### src/rtl/seq_scan_if.sv
// Handshake and detector-side signals of the word-scan controller.
// slave: controller side; master: register side plus detector model.
interface seq_scan_if #(
    parameter int WORD_W = 16,
    parameter int POS_W  = 4,
    parameter int CNT_W  = 8
);
    logic              start;
    logic [WORD_W-1:0] word_in;
    logic              clr_mode;
    logic              det_hit;
    logic              det_in;
    logic              det_rst_n;
    logic              busy;
    logic              done;
    logic [CNT_W-1:0]  hit_cnt;
    logic              hit_any;
    logic [POS_W-1:0]  first_pos;

    modport slave (
        input  start, word_in, clr_mode, det_hit,
        output det_in, det_rst_n, busy, done,
        output hit_cnt, hit_any, first_pos
    );

    modport master (
        output start, word_in, clr_mode, det_hit,
        input  det_in, det_rst_n, busy, done,
        input  hit_cnt, hit_any, first_pos
    );
endinterface

### src/rtl/seq_scan_ctrl.sv
// Feeds a latched word MSB-first into the 1110010 detector and
// collects hit count, first hit position and a done pulse.
module seq_scan_ctrl #(
    parameter int WORD_W = 16,
    parameter int POS_W  = 4,
    parameter int CNT_W  = 8
) (
    input logic       clk,
    input logic       rst,
    seq_scan_if.slave bus
);
    localparam int BI_W  = $clog2(WORD_W + 1);
    localparam int IDX_W = (BI_W > POS_W) ? BI_W : POS_W;

    typedef enum logic [2:0] {
        IDLE,
        CLR,
        SHIFT,
        DRAIN,
        DONE
    } state_t;

    state_t            state_q;
    state_t            state_d;
    logic [WORD_W-1:0] sreg_q;
    logic [IDX_W-1:0]  bit_idx_q;
    logic [IDX_W-1:0]  prev_idx;
    logic [CNT_W-1:0]  hit_cnt_q;
    logic              hit_any_q;
    logic [POS_W-1:0]  first_pos_q;
    logic              det_rst_n_q;
    logic              accept;
    logic              hit_ok;

    always_comb begin
        state_d = state_q;
        accept  = 1'b0;
        unique case (state_q)
            IDLE: begin
                if (bus.start) begin
                    accept  = 1'b1;
                    state_d = bus.clr_mode ? CLR : SHIFT;
                end
            end
            CLR:   state_d = SHIFT;
            SHIFT: begin
                if (bit_idx_q == IDX_W'(WORD_W - 1))
                    state_d = DRAIN;
            end
            DRAIN:   state_d = DONE;
            DONE:    state_d = IDLE;
            default: state_d = IDLE;
        endcase
    end

    // det_hit lags det_in by one cycle, so it belongs to bit_idx-1
    assign hit_ok = bus.det_hit &&
                    ((state_q == SHIFT && bit_idx_q != '0) ||
                     state_q == DRAIN);
    assign prev_idx = bit_idx_q - IDX_W'(1);

    always_ff @(posedge clk or negedge rst) begin
        if (!rst) begin
            state_q     <= IDLE;
            sreg_q      <= '0;
            bit_idx_q   <= '0;
            hit_cnt_q   <= '0;
            hit_any_q   <= 1'b0;
            first_pos_q <= '0;
            det_rst_n_q <= 1'b1;
        end else begin
            state_q     <= state_d;
            det_rst_n_q <= (state_d != CLR);
            if (accept) begin
                sreg_q      <= bus.word_in;
                bit_idx_q   <= '0;
                hit_cnt_q   <= '0;
                hit_any_q   <= 1'b0;
                first_pos_q <= '0;
            end else begin
                if (state_q == SHIFT) begin
                    sreg_q    <= {sreg_q[WORD_W-2:0], 1'b0};
                    bit_idx_q <= bit_idx_q + IDX_W'(1);
                end
                if (hit_ok) begin
                    if (hit_cnt_q != '1)
                        hit_cnt_q <= hit_cnt_q + CNT_W'(1);
                    if (!hit_any_q) begin
                        hit_any_q   <= 1'b1;
                        first_pos_q <= prev_idx[POS_W-1:0];
                    end
                end
            end
        end
    end

    assign bus.busy      = (state_q != IDLE);
    assign bus.done      = (state_q == DONE);
    assign bus.det_in    = (state_q == SHIFT) && sreg_q[WORD_W-1];
    assign bus.det_rst_n = det_rst_n_q;
    assign bus.hit_cnt   = hit_cnt_q;
    assign bus.hit_any   = hit_any_q;
    assign bus.first_pos = first_pos_q;
endmodule

### src/flat_wrapper.sv
// flat-port wrapper written by rule: the top's interface ports become plain ports
module seq_scan_ctrl_flat 
#(
    parameter int WORD_W = 16,
    parameter int POS_W  = 4,
    parameter int CNT_W  = 8
)
  (clk, rst, bus_start, bus_word_in, bus_clr_mode, bus_det_hit, bus_det_in, bus_det_rst_n, bus_busy, bus_done, bus_hit_cnt, bus_hit_any, bus_first_pos);
  seq_scan_if #(.WORD_W(WORD_W), .POS_W(POS_W), .CNT_W(CNT_W)) bus_i ();
  input logic clk;
  input logic rst;
  input wire logic [$bits(bus_i.start)-1:0] bus_start;
  input wire logic [$bits(bus_i.word_in)-1:0] bus_word_in;
  input wire logic [$bits(bus_i.clr_mode)-1:0] bus_clr_mode;
  input wire logic [$bits(bus_i.det_hit)-1:0] bus_det_hit;
  output wire logic [$bits(bus_i.det_in)-1:0] bus_det_in;
  output wire logic [$bits(bus_i.det_rst_n)-1:0] bus_det_rst_n;
  output wire logic [$bits(bus_i.busy)-1:0] bus_busy;
  output wire logic [$bits(bus_i.done)-1:0] bus_done;
  output wire logic [$bits(bus_i.hit_cnt)-1:0] bus_hit_cnt;
  output wire logic [$bits(bus_i.hit_any)-1:0] bus_hit_any;
  output wire logic [$bits(bus_i.first_pos)-1:0] bus_first_pos;
  assign bus_i.start = bus_start;
  assign bus_i.word_in = bus_word_in;
  assign bus_i.clr_mode = bus_clr_mode;
  assign bus_i.det_hit = bus_det_hit;
  assign bus_det_in = bus_i.det_in;
  assign bus_det_rst_n = bus_i.det_rst_n;
  assign bus_busy = bus_i.busy;
  assign bus_done = bus_i.done;
  assign bus_hit_cnt = bus_i.hit_cnt;
  assign bus_hit_any = bus_i.hit_any;
  assign bus_first_pos = bus_i.first_pos;
  seq_scan_ctrl #(.WORD_W(WORD_W), .POS_W(POS_W), .CNT_W(CNT_W)) u_core (.clk(clk), .rst(rst), .bus(bus_i));
endmodule
### config.mk
export PLATFORM = asap7
export DESIGN_NAME = seq_scan_ctrl_flat
export DESIGN_NICKNAME = d
export VERILOG_FILES = /design/src/rtl/seq_scan_if.sv /design/src/rtl/seq_scan_ctrl.sv /design/src/flat_wrapper.sv
export SDC_FILE = /design/constraint.sdc
export NUM_CORES = 1
export LEC_CHECK = 0
export BUFFER_PORTS_ARGS = -buffer_cell BUFx4_ASAP7_75t_R
export CELL_PAD_IN_SITES_DETAIL_PLACEMENT = 1
export CELL_PAD_IN_SITES_GLOBAL_PLACEMENT = 2
export CORE_MARGIN = 1
export CORE_UTILIZATION = 40
export CORNER = WC
export DETAILED_ROUTE_END_ITERATION = 10
export HOLD_SLACK_MARGIN = 15.0
export MAX_ROUTING_LAYER = M5
export PLACE_DENSITY = 0.89
export REMOVE_ABC_BUFFERS = 1
export SYNTH_ARGS = -nofsm -noshare
export SYNTH_HDL_FRONTEND = slang
export SYNTH_SLANG_ARGS = --single-unit
### constraint.sdc
# times in ps, capacitances in fF
create_clock -name clk -period 990 [get_ports clk]
set_clock_uncertainty 15 [all_clocks]
set_input_delay 99 -clock clk [delete_from_list [all_inputs] [get_ports clk]]
set_output_delay 99 -clock clk [all_outputs]
set_load 1 [all_outputs]
==> impl_metrics.json, run 1 <==
{
  "required_ps": 876,
  "hold_class": "in -> reg",
  "status": "completed",
  "drc": 0,
  "fmax_mhz": 1800,
  "hold_viol": 0,
  "wl_per_cell_microns": 1.62,
  "r2r_slack_ps": 498,
  "ir_worst_vdd_v": 0.00118,
  "grt_max_degree": 39,
  "syn_avg_cell_area_sq_um": 0.144,
  "setup_tns_ps": 0,
  "period_share": 0.561,
  "r2r-end": "u_core.bit_idx_q[4]",
  "slew_violations": 0,
  "finalSetupViolations": 0,
  "gp_congestion": 0.534,
  "p_per_area_nw_per_um2": 4740,
  "async_flop_share": 1.00,
  "worst_slew_pin_slew_ps": 199,
  "critPathLaunch": "u_core.state_q[1]",
  "root_buffer": "BUFx2",
  "fin_area_sq_um": 35.9,
  "die_h_microns": 10.5,
  "layout.nets": 293,
  "grt_pass1_wl_microns": 908,
  "worstSkewPairLatency_ps": 81,
  "synth_area_sq_um": 28.8,
  "yosysTopAreaCell": "DFFASRHQNx1",
  "ys_warn_count": 1,
  "p_leak_nw": 343,
  "fin_crit_ps": 556,
  "antenna_cells": 0,
  "reg2reg_from": "u_core.state_q[0]",
  "cp_max_fo": 15,
  "r2r_cells": 5,
  "first_iter_violations": 87,
  "crit_path_end_kind": "primary output",
  "synthTopCellsByArea": "DFFASRHQNx1, AND3x1, AO221x1",
  "rsz0062_at_grt": "false",
  "coreArea_sq_um": 70.5,
  "track_usage": 0.0836,
  "cts_tree": "done",
  "drive_gt1_frac": 0.297,
  "yosys_register_bits": 38,
  "synthTopCellsByCount": "DFFASRHQNx1, INVx1, AND3x1",
  "vias_per_cell": 6.01,
  "ant_nets": 0,
  "synth_ff_type": "DFFASRHQNx1",
  "max-cap-violations": 0,
  "layout_setup_ws_ps": 434,
  "critPathKind": "reg -> out",
  "ys_seq_area_frac": 0.501,
  "wl_m3_microns": 258,
  "fillCellCount": 511,
  "cts_num_sinks": 38,
  "finish.utilization": 0.509,
  "worstPathArrival_ps": 442,
  "dp_hpwl_microns": 387,
  "die_width_microns": 10.5,
  "path_clk_slew_ps": 57,
  "row_count": 31,
  "pre_cts_ws_ps": 510,
  "wl_m4_microns": 30,
  "yosysMostFrequentCell": "DFFASRHQNx1",
  "htree_levels": 2,
  "setup.worst_path.end": "bus_det_in",
  "yosysUniqueCellTypes": 26,
  "critPathLaunchType": "register",
  "dr_total_vias": 2012,
  "routed.top_layer": "M5",
  "max_slew_margin": 0.379,
  "clk_path_buf_depth": 2,
  "layoutNonFillerInstCount": 335,
  "drt-total-wl_microns": 543,
  "wl_m2_microns": 217,
  "overflow": 0,
  "portBuffers": 37,
  "start_util": 0.408,
  "syn_inst": 200,
  "io_pins": 38,
  "grt_pass1_vias": 1955,
  "drtPass1Iterations": 6,
  "placed_area_sq_um": 34.9,
  "dieArea_sq_um": 110,
  "syn2layout_area_growth_pct": 24.8,
  "cts_made_buffers": 5,
  "synth_top_area_frac": 0.501,
  "dpl.cell_count": 325
}
sequential cells by signal, indices dropped and copies added, names as in the netlist:
name and count:
u_core.bus.hit_cnt 8, u_core.bus.first_pos 4, u_core.bus.hit_any 1, u_core.sreg_q 16
u_core.state_q 3, u_core.bus.det_rst_n 1, u_core.bit_idx_q 5
final cells by class:
type / instances / area, sq um / share of cell area
Clock buffer: 7 / 0.773 / 0.0215
Tap cell: 62 / 1.81 / 0.0503
Timing Repair Buffer: 40 / 3.99 / 0.111
Multi-Input combinational cell: 112 / 11.5 / 0.322
Clock inverter: 1 / 0.0729 / 0.00203
Sequential cell: 38 / 14.4 / 0.401
Tie cell: 38 / 1.66 / 0.0463
Inverter: 37 / 1.65 / 0.0459
placed cells by master (no fill, tap or decap), drive strengths merged:
cell type	instances
OA21	2
OA211	8
OR5	2
OR2	3
INV	38
BUF	47
TIEHI	38
AOI21	2
OR4	3
OR3	5
AO221	14
NOR2	3
OAI21	3
XNOR2	2
AO21	11
DFFASRHQN	38
AND2	7
AND3	35
NAND2	12
where the power goes:
part / total (W) / internal [W] / switching [W]
logic: 0.0000822 / 0.0000448 / 0.0000372
registers: 0.0000652 / 0.0000539 / 0.0000112
clock network: 0.0000229 / 0.0000110 / 0.0000118
total: 0.000170 / 0.000110 / 0.0000602
through the flow:
stage	hold slack, ps	total power [W]
floorplan	41.2	0.000128
global placement	77.1	0.000148
detailed placement	77.1	0.000149
CTS	17.2	0.000171
global route	28.4	0.000178
finish	35.9	0.000170
how the worst min path moves through the flow:
stage,startpoint,to,slack [ps],depth (start not counted)
6_report,bus_word_in[14],u_core.sreg_q[14],36,2
5_1_grt,bus_word_in[14],u_core.sreg_q[14],28,2
4_1_cts,rst,u_core.sreg_q[10],17,1
3_5_place_dp,u_core.bus.hit_cnt[7],u_core.bus.hit_cnt[7],77,1
3_3_place_gp,u_core.bus.hit_cnt[7],u_core.bus.hit_cnt[7],77,1
2_1_floorplan,rst,u_core.bus.det_rst_n,41,0
critical path: stages, from the launching register on:
cell and delay (ps):
DFFASRHQNx1 128, INVx1 37, AND3x1 105, AND2x2 57, BUFx4 35
logic make-up after synthesis:
group	Yosys count	synth area share
other	1	0.00152
and+or+nand+nor	70	0.225
xor gates and xnor gates	2	0.0111
DFF	38	0.501
buffers and inverters	49	0.0968
AOI/OAI and AO/OA	40	0.165
per-layer routing:
metal / vias up / global-route usage
M1: 783 / -
M2: 1111 / 0.146
M3: 86 / 0.120
M4: 32 / 0.0180
M5: 0 / 0.0329
M6: 0 / -
M7: - / -
timing repair:
item	CTS	global route
hold buffers	1	1
resized for setup	0	0
hold endpoints to repair	1	6
setup buffers	0	0
Note: power is estimated with default switching activity, not from simulation.
==> run 2: changes to the inputs <==
- ABC_AREA: unset -> 1
- CORE_UTILIZATION: 40 -> 38
- PLACE_DENSITY: 0.89 -> 0.84
- clock period: 990 -> 550 ps (I/O delays scaled with it)
==> run 2 against run 1 <==
Register-to-register slack worse by 390 ps. Largest power group unchanged. Combinational power is 97% higher. First-iteration DRC count is 60% lower. Clock-buffer cell count is 1 higher. Die area is 10% higher. Power is 88% higher. Routed wire length is 3.7% higher. Utilization is 0.47 points lower. Critical endpoint unchanged. Highest routed layer unchanged. Cell area is 12% higher.
==> impl_metrics.json, run 2 <==
{
  "layout.nets": 335,
  "async_flop_share": 1.00,
  "finish.utilization": 0.505,
  "cts_setup_buffers": 0,
  "synth_compound_area_frac": 0.228,
  "synthTopCellsByArea": "DFFASRHQNx1, OAI21x1, AOI22x1",
  "max_slew_margin": 0.231,
  "worstSkewPairLatency_ps": 79,
  "vias_per_cell": 5.51,
  "synth_fa_ha_area_frac": 0,
  "yosysMostFrequentCell": "INVx1",
  "reg2reg_from": "u_core.state_q[2]",
  "r2r_slack_ps": 106,
  "setup_tns_ps": 0,
  "final_cell_mix": "INVx1, BUFx2, DFFASRHQNx1, TIEHIx1, BUFx4",
  "synth_area_sq_um": 30.9,
  "final_common_cell": "INVx1",
  "ys_seq_area_frac": 0.466,
  "synth_top_area_frac": 0.466,
  "hold_class": "in -> reg",
  "hp-start": "bus_word_in[14]",
  "worstPathArrival_ps": 375,
  "status": "completed",
  "drt-total-wl_microns": 563,
  "synth_comb_area_leader": "compound AO/OA/AOI/OAI gates",
  "clk_path_buf_depth": 2,
  "dieArea_sq_um": 121,
  "worst_slew_pin_slew_ps": 246,
  "wl_m2_microns": 228,
  "switching_power_w": 0.000134,
  "synthTopCellsByCount": "INVx1, DFFASRHQNx1, OAI21x1",
  "comb_power_share": 0.506,
  "crit_chain": "INVx2 -> AND3x1 -> INVx4 -> NOR2x1 -> BUFx4",
  "pre_cts_ws_ps": 109,
  "p_int_w": 0.000187,
  "p_leak_nw": 406,
  "syn_inst": 208,
  "synthSimpleGateAreaFrac": 0.169,
  "dp_hpwl_microns": 392,
  "fmax_mhz": 2250,
  "critPathLaunchType": "register",
  "finalSetupViolations": 0,
  "p_seq_frac": 0.368,
  "row_count": 33,
  "cts_made_buffers": 5,
  "p_per_area_nw_per_um2": 7950,
  "cp_max_fo": 5,
  "start_util": 0.387,
  "crit_family": "flip-flops",
  "crit_buf_inv": 3,
  "layout_setup_ws_ps": 105,
  "period_share": 0.809,
  "critPathKind": "reg -> out",
  "ant_nets": 0,
  "drive_gt1_frac": 0.340,
  "drc": 0,
  "yosys_register_bits": 38,
  "hold_viol": 0,
  "portBuffers": 37,
  "required_ps": 480,
  "yosysTopAreaCell": "DFFASRHQNx1",
  "yosysUniqueCellTypes": 32,
  "htree_levels": 2,
  "synth-xor-area-share": 0.0260,
  "track_usage": 0.0787,
  "first_iter_violations": 35,
  "gp_congestion": 0.536,
  "final-seq-area_sq_um": 14.4,
  "multi_input_area_sq_um": 13.1,
  "die_width_microns": 11.0,
  "antenna_cells": 0,
  "ir_worst_vdd_v": 0.00186,
  "fin_crit_ps": 445,
  "crit_path_end_kind": "primary output",
  "die_h_microns": 11.0,
  "wl_m3_microns": 282,
  "root_buffer": "BUFx2",
  "wl_per_cell_microns": 1.48,
  "fin_area_sq_um": 40.3,
  "slew_violations": 0,
  "coreArea_sq_um": 79.9,
  "ys_warn_count": 1,
  "worst_hold_slack_ps": 19.7,
  "max-cap-violations": 0,
  "placed_area_sq_um": 37.2,
  "fillCellCount": 558,
  "overflow": 0,
  "dr_total_vias": 2098,
  "crit_slowest_cell": "DFFASRHQNx1",
  "drtPass1Iterations": 2,
  "rsz0062_at_grt": "false",
  "grt_pass1_vias": 2102,
  "regMostFlops": "u_core.sreg_q",
  "syn_avg_cell_area_sq_um": 0.148,
  "grt_max_degree": 38,
  "cts_tree": "done",
  "grt_pass1_wl_microns": 959,
  "synth_ff_type": "DFFASRHQNx1",
  "io_pins": 38,
  "slowest_delay_ps": 122,
  "syn2layout_area_growth_pct": 30.5,
  "critPathLaunch": "u_core.state_q[1]",
  "path_clk_slew_ps": 57,
  "p_sw_frac": 0.417,
  "wl_m4_microns": 35,
  "cts_num_sinks": 38,
  "clock_power_share": 0.126,
  "largest_reg_flops": 16
}
## run 2: cell types whose count changed after synthesis, moves of 7 or more
cell	change
NOR2x1	+11
AND3x1	-27
OAI21x1	+25
AO221x1	-14
AOI22x1	+14
OA211x2	-7
NAND2x1	+7
## run 2: metal layers
layer / up-vias / share of wire / GRT usage
M1: 833 / - / -
M2: 1162 / 0.40 / 0.133
M3: 81 / 0.50 / 0.121
M4: 22 / 0.062 / 0.0225
M5: 0 / 0.027 / 0.0185
M6: 0 / 0 / -
M7: - / 0 / -
## run 2: area by class of cell
type                            count  area share
Sequential cell                    38       0.357
Multi-Input combinational cell    116       0.325
Timing Repair Buffer               70       0.154
Inverter                           45      0.0550
Tap cell                           66      0.0478
Tie cell                           38      0.0412
Clock buffer                        8      0.0203
## run 2: path summary, 6_finish.rpt
check,end,cells after the start
max,bus_det_in,5
min,u_core.sreg_q[14],4
max reg2reg,u_core.bit_idx_q[0],5
min reg2reg,u_core.bus.first_pos[2],1
max in group asynchronous,u_core.state_q[2],5
min in group asynchronous,u_core.bus.det_rst_n,5
## run 2: cell families (layout without fill, tap and decap cells)
group / after synthesis / in the layout
flip-flops: 38 / 38
AO/OA/AOI/OAI: 58 / 58
XOR/XNOR: 5 / 5
AND/OR/NAND/NOR: 53 / 53
buffers and inverters: 53 / 123
other: 1 / 38
## run 2: power by group through the flow
stage,Clock (W),Sequential (W),Combinational (W)
after global routing,0.0000435,0.000121,0.000173
after floorplan,0,0.000117,0.000129
after global placement,0,0.000120,0.000159
after detailed placement,0,0.000120,0.000161
final,0.0000402,0.000118,0.000162
after CTS,0.0000409,0.000118,0.000164
## run 2: repair_timing
| action | 4_1_cts | 5_1_grt |
|---|---|---|
| hold endpoints to repair | 53 | 8 |
| hold buffers | 23 | 8 |
| gates resized for setup | 0 | 0 |
## run 2: worst min-delay path: stages
cell	delay, ps
BUFx2	23
BUFx4	37
NOR2x1	18
OAI22x1	13
## run 2: through the flow
stage / power [W] / instances
floorplan: 0.000246 / 237
global placement: 0.000279 / 342
detailed placement: 0.000282 / 342
CTS: 0.000323 / 373
global route: 0.000337 / 381
finish: 0.000321 / 381
==> run 3: changes to the inputs <==
- clock period: 550 -> 431 ps (I/O delays scaled with it)
==> run 3 against run 2 <==
Sequential share of layout area is 1.3 points lower. Hold slack worse by 1.7 ps. Global-route usage is 0.34 points higher. Register-to-register slack worse by 85 ps. Largest power group unchanged. Critical path type unchanged.
==> impl_metrics.json, run 3 (same netlist as run 2, synthesis figures left out) <==
{
  "switching_power_w": 0.000175,
  "ant_nets": 0,
  "die_width_microns": 11.0,
  "ir_worst_vdd_v": 0.00218,
  "p_leak_nw": 434,
  "dr_total_vias": 2137,
  "cts_num_sinks": 38,
  "grt_max_degree": 39,
  "comb_power_share": 0.535,
  "final_common_cell": "BUFx2",
  "clock_power_share": 0.120,
  "worst_slew_pin_slew_ps": 99.2,
  "gp_congestion": 0.554,
  "root_buffer": "BUFx2",
  "layout.nets": 352,
  "power_w": 0.000425,
  "io_pins": 38,
  "crit_slowest_cell": "DFFASRHQNx1",
  "critPathLaunchType": "register",
  "grt_pass1_wl_microns": 989,
  "portBuffers": 37,
  "coreArea_sq_um": 79.9,
  "path_clk_slew_ps": 55,
  "required_ps": 373,
  "layout_setup_ws_ps": 20.1,
  "max-cap-violations": 0,
  "vias_per_cell": 5.37,
  "p_int_w": 0.000250,
  "status": "completed",
  "die_h_microns": 11.0,
  "slew_violations": 0,
  "drive_gt1_frac": 0.377,
  "cp_max_fo": 4,
  "worstSkewPairLatency_ps": 79,
  "reg2reg_from": "u_core.state_q[1]",
  "wl_per_cell_microns": 1.48,
  "layoutNonFillerInstCount": 398,
  "dp_hpwl_microns": 418,
  "cts_made_buffers": 5,
  "slowest_delay_ps": 112,
  "worstPathArrival_ps": 353,
  "drtPass1Iterations": 2,
  "finalSetupViolations": 0,
  "grt_pass1_vias": 2168,
  "final_cell_mix": "BUFx2, INVx1, DFFASRHQNx1, TIEHIx1, BUFx4",
  "hold_class": "in -> async",
  "max_slew_margin": 0.690,
  "dpl.cell_count": 350,
  "htree_levels": 2,
  "start_util": 0.387,
  "antenna_cells": 0,
  "drt-total-wl_microns": 591,
  "dieArea_sq_um": 121,
  "p_sw_frac": 0.412,
  "largest_reg_flops": 16,
  "regMostFlops": "u_core.sreg_q",
  "cts_tree": "done",
  "rsz0062_at_grt": "false",
  "setup_tns_ps": 0,
  "fin_crit_ps": 411,
  "p_per_area_nw_per_um2": 10200,
  "clk_path_buf_depth": 2,
  "overflow": 0,
  "finish.utilization": 0.524,
  "crit_path_end_kind": "primary output",
  "period_share": 0.953,
  "first_iter_violations": 37,
  "row_count": 33,
  "crit_chain": "INVx2 -> AND3x2 -> INVx4 -> NOR2x1 -> BUFx4",
  "pre_cts_ws_ps": 28.6,
  "drc": 0,
  "hold_viol": 0,
  "track_usage": 0.0821,
  "syn2layout_area_growth_pct": 35.4,
  "p_seq_frac": 0.345,
  "critPathLaunch": "u_core.state_q[1]",
  "fmax_mhz": 2430,
  "critPathKind": "reg -> out"
}
-- run 3: power groups by stage --
stage / Sequential, W / Combinational, W / Clock [W]
after global routing: 0.000150 / 0.000241 / 0.0000543
after global placement: 0.000150 / 0.000218 / 0
after CTS: 0.000148 / 0.000227 / 0.0000520
after floorplan: 0.000150 / 0.000165 / 0
after detailed placement: 0.000150 / 0.000220 / 0
final: 0.000147 / 0.000227 / 0.0000509
-- run 3: repair_timing --
item	4_1_cts	5_1_grt
setup buffers	1	3
endpoints found under the hold margin	55	0
hold buffers	36	0
endpoints found under the setup margin	1	1
-- run 3: final cells by class --
cell class                 count  area, sq um
clock buffer                   8        0.816
fill                         578         38.1
inverter                      45         2.22
multi-input combinational    116         13.1
sequential                    38         14.4
tap                           66         1.92
tie                           38         1.66
timing repair buffer          87         7.70
-- run 3: stage by stage --
| step | instance area, sq um | hold WS [ps] |
|---|---|---|
| 2_1_floorplan | 31.4 | -14.7 |
| 3_5_place_dp | 38.0 | 65.7 |
| 5_1_grt | 41.8 | 15.7 |
| 4_1_cts | 41.6 | 16.6 |
| 6_report | 41.8 | 18.0 |
| 3_3_place_gp | 38.0 | 65.4 |
-- run 3: worst paths after layout --
path	to	slack, ps	cells after the start
max	bus_det_in	20	5
min	u_core.bus.hit_cnt[2]	18	4
max reg2reg	u_core.sreg_q[7]	21	6
min reg2reg	u_core.bus.first_pos[1]	65	1
max in group asynchronous	u_core.bus.det_rst_n	318	4
min in group clk	u_core.bus.det_rst_n	31	3
-- run 3: per-layer routing --
layer,up-vias,track usage,routed length (microns)
M1,867,-,-
M2,1166,0.132,228
M3,81,0.132,304
M4,23,0.0218,37
M5,0,0.0199,19
M6,0,-,0
M7,-,-,0
-- run 3: critical path: cells and delay by family, from the launching register on --
kind	cells	cell delay (ps)
flops	1	112
simple gates	2	75
buf+inv	3	85
